## config.mk

```make
export PLATFORM = ihp-sg13g2
export DESIGN_NAME = ins_mem_loader_flat
export DESIGN_NICKNAME = d
export VERILOG_FILES = /design/src/rtl/ins_mem_loader_if.sv /design/src/rtl/ins_mem_loader.sv /design/src/flat_wrapper.sv
export SDC_FILE = /design/constraint.sdc
export NUM_CORES = 1
export LEC_CHECK = 0
export ABC_CLOCK_PERIOD_IN_PS = 1250
export BUFFER_PORTS_ARGS = -buffer_cell sg13g2_buf_2
export CORE_ASPECT_RATIO = 1.4
export CORE_MARGIN = 17
export CORE_UTILIZATION = 25
export DETAILED_ROUTE_END_ITERATION = 8
export PLACE_DENSITY_LB_ADDON = 0.08
export SLEW_MARGIN = 20
export SYNTH_ARGS = -nofsm -noshare
export SYNTH_HDL_FRONTEND = slang
export SYNTH_SLANG_ARGS = --single-unit
```

## constraint.sdc

```tcl
create_clock -name clk -period 1.25 [get_ports clk]
set_input_delay 0.0625 -clock clk [delete_from_list [all_inputs] [get_ports clk]]
set_output_delay 0.0625 -clock clk [all_outputs]
set_load 0.01 [all_outputs]
```

## src/rtl/ins_mem_loader_if.sv

```systemverilog
// Byte-stream input and instruction-memory write bus of the program loader.
interface ins_mem_loader_if;
  logic        in_valid;
  logic        in_ready;
  logic [7:0]  in_data;
  logic        in_last;
  logic        wr_en;
  logic [31:0] wr_addr;
  logic [31:0] wr_data;

  modport slave (
    input  in_valid, in_data, in_last,
    output in_ready, wr_en, wr_addr, wr_data
  );

  modport master (
    output in_valid, in_data, in_last,
    input  in_ready, wr_en, wr_addr, wr_data
  );
endinterface

```

## src/rtl/ins_mem_loader.sv

```systemverilog
// Program loader: assembles big-endian words from a byte stream and writes them
// to consecutive word-aligned instruction-memory addresses, stalling the CPU meanwhile.
module ins_mem_loader #(
  parameter int DEPTH = 64,
  parameter int CNT_W = 7
) (
  input  logic             clk,
  input  logic             reset,
  input  logic             start,
  ins_mem_loader_if.slave  bus,
  output logic             cpu_hold,
  output logic             done,
  output logic             error,
  output logic [CNT_W-1:0] word_count
);

  localparam logic [2:0] S_IDLE  = 3'd0;
  localparam logic [2:0] S_LOAD  = 3'd1;
  localparam logic [2:0] S_WRITE = 3'd2;
  localparam logic [2:0] S_DONE  = 3'd3;
  localparam logic [2:0] S_ERR   = 3'd4;

  logic [2:0]       state_q,    state_d;
  logic [31:0]      word_q,     word_d;
  logic [1:0]       byte_cnt_q, byte_cnt_d;
  logic [CNT_W-1:0] ptr_q,      ptr_d;
  logic             last_q,     last_d;
  logic [31:0]      wr_addr_q,  wr_addr_d;
  logic [31:0]      wr_data_q,  wr_data_d;

  logic        accept;
  logic [31:0] next_word;

  assign accept    = (state_q == S_LOAD) && bus.in_valid;
  assign next_word = {word_q[23:0], bus.in_data};

  // NOTE: every signal gets its hold value first so no path leaves it unassigned (no latches).
  always_comb begin
    state_d    = state_q;
    word_d     = word_q;
    byte_cnt_d = byte_cnt_q;
    ptr_d      = ptr_q;
    last_d     = last_q;
    wr_addr_d  = wr_addr_q;
    wr_data_d  = wr_data_q;

    case (state_q)
      S_IDLE, S_DONE, S_ERR: begin
        if (start) begin
          state_d    = S_LOAD;
          word_d     = '0;
          byte_cnt_d = '0;
          ptr_d      = '0;
          last_d     = 1'b0;
        end
      end
      S_LOAD: begin
        if (accept) begin
          word_d     = next_word;
          byte_cnt_d = byte_cnt_q + 2'd1;
          if (byte_cnt_q == 2'd3) begin
            // A full memory rejects the word instead of wrapping onto address 0.
            if (ptr_q == CNT_W'(DEPTH)) begin
              state_d = S_ERR;
            end else begin
              state_d   = S_WRITE;
              last_d    = bus.in_last;
              wr_addr_d = {{(30-CNT_W){1'b0}}, ptr_q, 2'b00};
              wr_data_d = next_word;
            end
          end else if (bus.in_last) begin
            state_d = S_ERR;
          end
        end
      end
      S_WRITE: begin
        ptr_d   = ptr_q + CNT_W'(1);
        state_d = last_q ? S_DONE : S_LOAD;
      end
      default: state_d = S_IDLE;
    endcase
  end

  // NOTE: state registers use non-blocking assignments so all flops update together at the edge.
  always_ff @(posedge clk) begin
    if (reset) begin
      state_q    <= S_IDLE;
      word_q     <= '0;
      byte_cnt_q <= '0;
      ptr_q      <= '0;
      last_q     <= 1'b0;
      wr_addr_q  <= '0;
      wr_data_q  <= '0;
    end else begin
      state_q    <= state_d;
      word_q     <= word_d;
      byte_cnt_q <= byte_cnt_d;
      ptr_q      <= ptr_d;
      last_q     <= last_d;
      wr_addr_q  <= wr_addr_d;
      wr_data_q  <= wr_data_d;
    end
  end

  assign bus.in_ready = (state_q == S_LOAD);
  assign bus.wr_en    = (state_q == S_WRITE);
  assign bus.wr_addr  = wr_addr_q;
  assign bus.wr_data  = wr_data_q;
  assign cpu_hold     = (state_q == S_LOAD) || (state_q == S_WRITE) || (state_q == S_ERR);
  assign done         = (state_q == S_DONE);
  assign error        = (state_q == S_ERR);
  assign word_count   = ptr_q;

endmodule

```

## src/flat_wrapper.sv

```systemverilog
// flat-port wrapper written by rule: the top's interface ports become plain ports
module ins_mem_loader_flat 
#(
  parameter int DEPTH = 64,
  parameter int CNT_W = 7
)
  (clk, reset, start, cpu_hold, done, error, word_count, bus_in_valid, bus_in_data, bus_in_last, bus_in_ready, bus_wr_en, bus_wr_addr, bus_wr_data);
  ins_mem_loader_if bus_i ();
  input  logic clk;
  input  logic reset;
  input  logic start;
  output logic cpu_hold;
  output logic done;
  output logic error;
  output logic [CNT_W-1:0] word_count;
  input wire logic [$bits(bus_i.in_valid)-1:0] bus_in_valid;
  input wire logic [$bits(bus_i.in_data)-1:0] bus_in_data;
  input wire logic [$bits(bus_i.in_last)-1:0] bus_in_last;
  output wire logic [$bits(bus_i.in_ready)-1:0] bus_in_ready;
  output wire logic [$bits(bus_i.wr_en)-1:0] bus_wr_en;
  output wire logic [$bits(bus_i.wr_addr)-1:0] bus_wr_addr;
  output wire logic [$bits(bus_i.wr_data)-1:0] bus_wr_data;
  assign bus_i.in_valid = bus_in_valid;
  assign bus_i.in_data = bus_in_data;
  assign bus_i.in_last = bus_in_last;
  assign bus_in_ready = bus_i.in_ready;
  assign bus_wr_en = bus_i.wr_en;
  assign bus_wr_addr = bus_i.wr_addr;
  assign bus_wr_data = bus_i.wr_data;
  ins_mem_loader #(.DEPTH(DEPTH), .CNT_W(CNT_W)) u_core (.clk(clk), .reset(reset), .start(start), .bus(bus_i), .cpu_hold(cpu_hold), .done(done), .error(error), .word_count(word_count));
endmodule
```

==> impl_metrics.py, run 1 <==
metrics = {
    "floorplan": {
        "die-width_um": 174,
        "coreArea_um2": 26900,
        "nWellTaps": 0,
        "die_y_um": 230,
        "num_ports": 89,
        "floorplan.rows": 51,
        "initial_utilization": 0.256,
        "die_area_um2": 40100,
    },
    "global_routing": {
        "gr-total-overflow": 0,
        "maximum_number_of_pins_on_one_net_before_global_route_repair": 17,
        "busiest_layer": "Metal2",
        "first_global_vias": 3224,
        "metal3_usage": 0.0752,
        "antenna_violations_before_repair": 0,
        "grt_util_all_layers": 0.0490,
        "grt_first_pass_wirelength_um": 21700,
        "grt.metal2_usage": 0.128,
        "grt_use_metal4": 0,
    },
    "pwr": {
        "peakVddDrop_v": 0.00847,
        "p_total_mw": 6.35,
        "sw_frac_of_total": 0.157,
        "power.density_nw_per_um2": 687,
        "power.clock.fraction": 0.431,
        "power_switching_mw": 0.995,
        "power_report.internal_total_mw": 5.35,
        "total_leakage_power_nw": 1150,
        "comb_power_share": 0.045,
        "power_frac_seq": 0.524,
    },
    "cells_and_area": {
        "regArea_um2": 3720,
        "drive_gt1_frac": 0.178,
        "area_of_the_multi_input_gates_um2": 2690,
        "finalNetCount": 591,
        "fill_cells": 1771,
        "final_cell_count_no_fill": 580,
        "antennaDiodeCount": 0,
        "areaGrowthSynthToFinish_pct": 34.2,
    },
    "synthesis": {
        "dominantRegCellSynth": "dfrbpq_1",
        "syn_inst": 380,
        "yosys.area.top_type_share": 0.541,
        "synth_area_per_cell_um2": 18.1,
        "post_synth_num_cell_types": 34,
        "synth.yosys.seq_area_share": 0.541,
        "ys_ff_latch": 76,
        "yosysWarningCount": 1,
        "synthTopCellsByArea": "dfrbpq_1 54%, mux2_1 11%, nor2b_1 10%, buf_1 4.4%, a22oi_1 4.4%",
        "netlist_top_cells_count": "76 x dfrbpq_1, 76 x nor2b_1, 42 x buf_1",
        "syn_area_um2": 6880,
        "synth_top_area_cell": "dfrbpq_1",
    },
    "sta": {
        "grt_setup_unrepaired": "true",
        "setup_violations": 0,
        "timing.final.max_slew_violations": 0,
        "timing.fmax_mhz": 854,
        "transition_at_the_pin_with_the_smallest_max_transition_slack_ns": 0.180,
        "post-route-period-util": 0.937,
        "report.final.hold_viol_count": 0,
        "slew-limit-headroom": 0.928,
        "final.setup_skew_ns": 0.00633,
        "max_fanout_violation_count": 1,
        "post-route-min-period_ns": 1.17,
    },
    "critical_path": {
        "endpoint_kind_of_the_worst_setup_timing_path": "register",
        "critPathRequiredTime_ns": 1.43,
        "worstPathMaxFanout": 8,
        "worst-r2r-cell-count": 6,
        "startpoint_type": "register",
        "timing.setup.critical_path_class": "reg -> reg",
        "crit_arrival_ns": 1.35,
    },
    "drt": {
        "drtIter0Drc": 76,
        "detail_route.wirelength_um": 13800,
        "drc": 0,
        "routedWlPerCell_um": 23.8,
        "route.layer.metal2.wl_um": 7790,
        "drtAntennaViolNets": 0,
        "route.metal3.wl_um": 5930,
        "vias": 2919,
        "metal4_length_um": 107,
        "drt_pre_antenna_iters": 4,
        "viasPerCell": 5.03,
    },
    "worst_hold_path": {
        "hold-path-cell-count": 4,
        "path_type_of_the_worst_min_delay_path": "in -> reg",
    },
    "clock_network": {
        "tritoncts_num_sinks": 76,
        "ctsLongestPathBuffers": 2,
        "clk_pin_slew_ns": 0.03,
        "clock_latency_on_the_worst_skew_pair_ns": 0.29,
        "cts_tree": "done",
        "cts_inserted_buffers": 17,
        "clock_tree.htree_level_count": 4,
        "clock_tree.root_cell": "buf_8",
    },
    "place": {
        "dp_hpwl_um": 10900,
        "place.detailed.instances": 548,
        "io_buffer_count": 63,
        "gpl.final_weighted_congestion": 0.528,
    },
    "flow_run": {
        "max-cap-violations": 0,
    },
    "run_status": {
        "run_status": "finished with violations",
        "failed_checks": "fanout limit",
    },
}
-- worst max-delay path, cell delays in order (launching register included) --
cell and delay, ns:
dfrbpq_1 0.25, inv_1 0.11, nand3_1 0.10, nor3_2 0.14, buf_4 0.15, buf_4 0.14, mux2_1 0.17
-- power by group through the flow --
stage               registers (mW)  clock network, mW  logic (mW)
detailed placement            3.35                  0       0.259
global route                  3.32               2.90       0.321
finish                        3.32               2.74       0.286
floorplan                     3.35                  0       0.173
global placement              3.35                  0       0.259
CTS                           3.32               2.81       0.279
-- logic make-up (layout without fill, tap and decap cells) --
group	count (synthesis)	in the layout	share of synthesized area
AO/OA/AOI/OAI	48	48	0.0726
XOR/XNOR	2	2	0.00422
buffers and inverters	56	157	0.0675
flip-flops	76	76	0.541
multiplexers	40	40	0.105
other	2	101	0.00211
AND/OR/NAND/NOR	156	156	0.207
-- layout make-up --
class / count / area share
tie: 101 / 0.0794
inverter: 6 / 0.00354
sequential: 76 / 0.403
clock inverter: 4 / 0.00236
multi-input combinational: 246 / 0.291
clock buffer: 17 / 0.0811
timing repair buffer: 130 / 0.140
-- final timing paths --
| check | startpoint | endpoint | slack, ns |
|---|---|---|---|
| max reg2reg | u_core.state_q[1]$_SDFFE_PP0P_ | u_core.bus.wr_data[4]$_SDFFE_PP0P_ | 0.08 |
| min | bus_in_last | u_core.last_q$_SDFFE_PP0P_ | 0.04 |
| max | u_core.state_q[1]$_SDFFE_PP0P_ | u_core.bus.wr_data[4]$_SDFFE_PP0P_ | 0.08 |
| min reg2reg | u_core.bus.wr_addr[3]$_SDFFE_PP0P_ | u_core.bus.wr_addr[3]$_SDFFE_PP0P_ | 0.30 |
-- metal layers --
| layer | share of wire | vias to the layer above |
|---|---|---|
| Metal1 | - | 1634 |
| Metal2 | 0.56 | 1273 |
| Metal3 | 0.43 | 12 |
| Metal4 | 0.0077 | 0 |
| Metal5 | 0 | - |
-- state kept, by name, summed over array words and instances, names as in the netlist --
name	count
u_core.word_count	7
u_core.last_q	1
u_core.state_q	3
u_core.byte_cnt_q	2
u_core.bus.wr_addr	7
u_core.word_q	24
u_core.bus.wr_data	32
-- cells in the final DEF, fill, tap and decap left out, types with 7 or more instances in the layout --
cell type and n:
a21oi_1 9, nand3_1 7, mux2_1 40, a22oi_1 28, nor2_1 32, dfrbpq_1 76, tielo 25, o21ai_1 8
nor2b_1 76, buf_1 40, buf_2 68, buf_4 7, inv_1 10, nand2_1 7, dlygate4sd3_1 10, buf_16 16
tiehi 76
-- metrics by stage --
stage                     utilization  setup slack, ns  cell area (um2)  hold WS (ns)  TNS (ns)
after detailed placement        0.308           0.0403             8290         0.272         0
after floorplan                     -            0.110             7600         0.161         0
final                           0.343           0.0786             9240        0.0438         0
after global placement          0.308           0.0522             8290         0.267         0
after CTS                       0.342           0.0184             9220        0.0259         0
after global routing            0.343          -0.0293             9240        0.0552    -0.509
-- repair_timing --
action	4_1_cts	5_1_grt
setup buffers	0	1
endpoints found under the hold margin	10	0
gates resized for setup	0	2
hold buffers	10	0
endpoints found under the setup margin	0	62
Note: power is estimated with default switching activity, not from simulation.
==> run 2: changes to the inputs <==
- RECOVER_POWER: unset -> 100
==> impl_metrics.py, run 2 (same netlist as run 1, synthesis figures left out) <==
metrics = {
    "run_status": {
        "run_status": "finished with violations",
        "failed_checks": "fanout limit",
    },
    "floorplan": {
        "num_ports": 89,
        "die_y_um": 230,
        "floorplan.rows": 51,
        "die_area_um2": 40100,
        "nWellTaps": 0,
        "initial_utilization": 0.256,
        "die-width_um": 174,
        "coreArea_um2": 26900,
    },
    "sta": {
        "grt_setup_unrepaired": "true",
        "report.final.hold_viol_count": 0,
        "final.setup_skew_ns": 0.00635,
        "setup_violations": 0,
        "timing.final.max_slew_violations": 0,
        "timing.fmax_mhz": 854,
        "post-route-period-util": 0.937,
        "slew-limit-headroom": 0.928,
        "post-route-min-period_ns": 1.17,
        "transition_at_the_pin_with_the_smallest_max_transition_slack_ns": 0.180,
        "max_fanout_violation_count": 1,
    },
    "cells_and_area": {
        "final_cell_count_no_fill": 580,
        "mostFrequentLayoutCell": "buf_1",
        "areaGrowthSynthToFinish_pct": 32.9,
        "largest_register_ffs": 32,
        "antennaDiodeCount": 0,
        "drive_gt1_frac": 0.0966,
        "finalNetCount": 591,
        "most_frequent_cells_in_the_layout": "87 x buf_1, 76 x nor2b_1, 76 x dfrbpq_1, 76 x tiehi, 40 x mux2_1",
    },
    "critical_path": {
        "timing.setup.critical_path_class": "reg -> reg",
        "crit_arrival_ns": 1.35,
        "endpoint_kind_of_the_worst_setup_timing_path": "register",
        "worstPathMaxFanout": 8,
        "critPathRequiredTime_ns": 1.43,
        "startpoint_type": "register",
    },
    "place": {
        "place.detailed.instances": 548,
        "io_buffer_count": 63,
        "gpl.final_weighted_congestion": 0.528,
        "dp_hpwl_um": 10900,
    },
    "global_routing": {
        "gr-total-overflow": 0,
        "grt_util_all_layers": 0.0490,
        "first_global_vias": 3224,
        "maximum_number_of_pins_on_one_net_before_global_route_repair": 17,
        "antenna_violations_before_repair": 0,
        "grt_first_pass_wirelength_um": 21700,
    },
    "drt": {
        "drt_pre_antenna_iters": 4,
        "drtAntennaViolNets": 0,
        "viasPerCell": 5.00,
        "detail_route.wirelength_um": 13800,
        "routedWlPerCell_um": 23.8,
        "vias": 2900,
        "drc": 0,
        "drtIter0Drc": 112,
    },
    "clock_network": {
        "clock_tree.htree_level_count": 4,
        "tritoncts_num_sinks": 76,
        "clk_pin_slew_ns": 0.03,
        "clock_tree.root_cell": "buf_8",
        "clock_latency_on_the_worst_skew_pair_ns": 0.29,
        "cts_inserted_buffers": 17,
        "ctsLongestPathBuffers": 2,
        "cts_tree": "done",
    },
    "pwr": {
        "total_leakage_power_nw": 1150,
        "power.density_nw_per_um2": 694,
        "peakVddDrop_v": 0.00848,
        "p_total_mw": 6.35,
    },
    "worst_hold_path": {
        "path_type_of_the_worst_min_delay_path": "in -> reg",
    },
    "flow_run": {
        "max-cap-violations": 0,
    },
}
-- run 2: what timing repair did --
action,CTS,global route
endpoints found under the setup margin,0,62
hold endpoints to repair,10,0
setup buffers,0,1
hold buffers,10,0
gates resized for setup,0,2
-- run 2: critical path, cell delays in order (launching register included) --
cell	delay (ns)
dfrbpq_1	0.25
inv_1	0.11
nand3_1	0.10
nor3_2	0.14
buf_4	0.15
buf_4	0.14
mux2_1	0.17
-- run 2: layer usage --
metal / wire (um) / vias to the layer above / GRT usage / part of all wire
Metal1: - / 1631 / - / -
Metal2: 7860 / 1261 / 0.128 / 0.57
Metal3: 5940 / 8 / 0.0752 / 0.43
Metal4: 15 / 0 / 0 / 0.0011
Metal5: 0 / - / 0 / 0
-- run 2: final timing paths --
kind / startpoint / endpoint / slack [ns] / cells after the start
hold reg to reg: u_core.bus.wr_addr[3]$_SDFFE_PP0P_ / u_core.bus.wr_addr[3]$_SDFFE_PP0P_ / 0.30 / 2
setup reg to reg: u_core.state_q[1]$_SDFFE_PP0P_ / u_core.bus.wr_data[2]$_SDFFE_PP0P_ / 0.08 / 6
setup / recovery: u_core.state_q[1]$_SDFFE_PP0P_ / u_core.bus.wr_data[2]$_SDFFE_PP0P_ / 0.08 / 6
hold / removal: bus_in_last / u_core.last_q$_SDFFE_PP0P_ / 0.05 / 4
-- run 2: layout make-up --
type	instances	area (um2)
Timing Repair Buffer	130	1200
Multi-Input combinational cell	246	2690
Tie cell	101	733
Fill cell	1786	17800
Clock buffer	17	749
Inverter	6	32.7
Sequential cell	76	3720
Clock inverter	4	21.8
-- run 2: stage by stage --
step | setup WS [ns] | util | instance area (um2) | hold WS [ns] | TNS [ns]
floorplan | 0.110 | - | 7600 | 0.161 | 0
global placement | 0.0522 | 0.308 | 8290 | 0.267 | 0
detailed placement | 0.0403 | 0.308 | 8290 | 0.272 | 0
CTS | 0.0184 | 0.342 | 9220 | 0.0259 | 0
global route | -0.0293 | 0.340 | 9150 | 0.0552 | -0.509
finish | 0.0785 | 0.340 | 9150 | 0.0459 | 0
-- run 2: power breakdown --
group / total [mW] / internal [mW] / switching, mW
clock network: 2.74 / 1.92 / 0.815
logic: 0.285 / 0.114 / 0.172
registers: 3.32 / 3.31 / 0.00853
total: 6.35 / 5.35 / 0.996
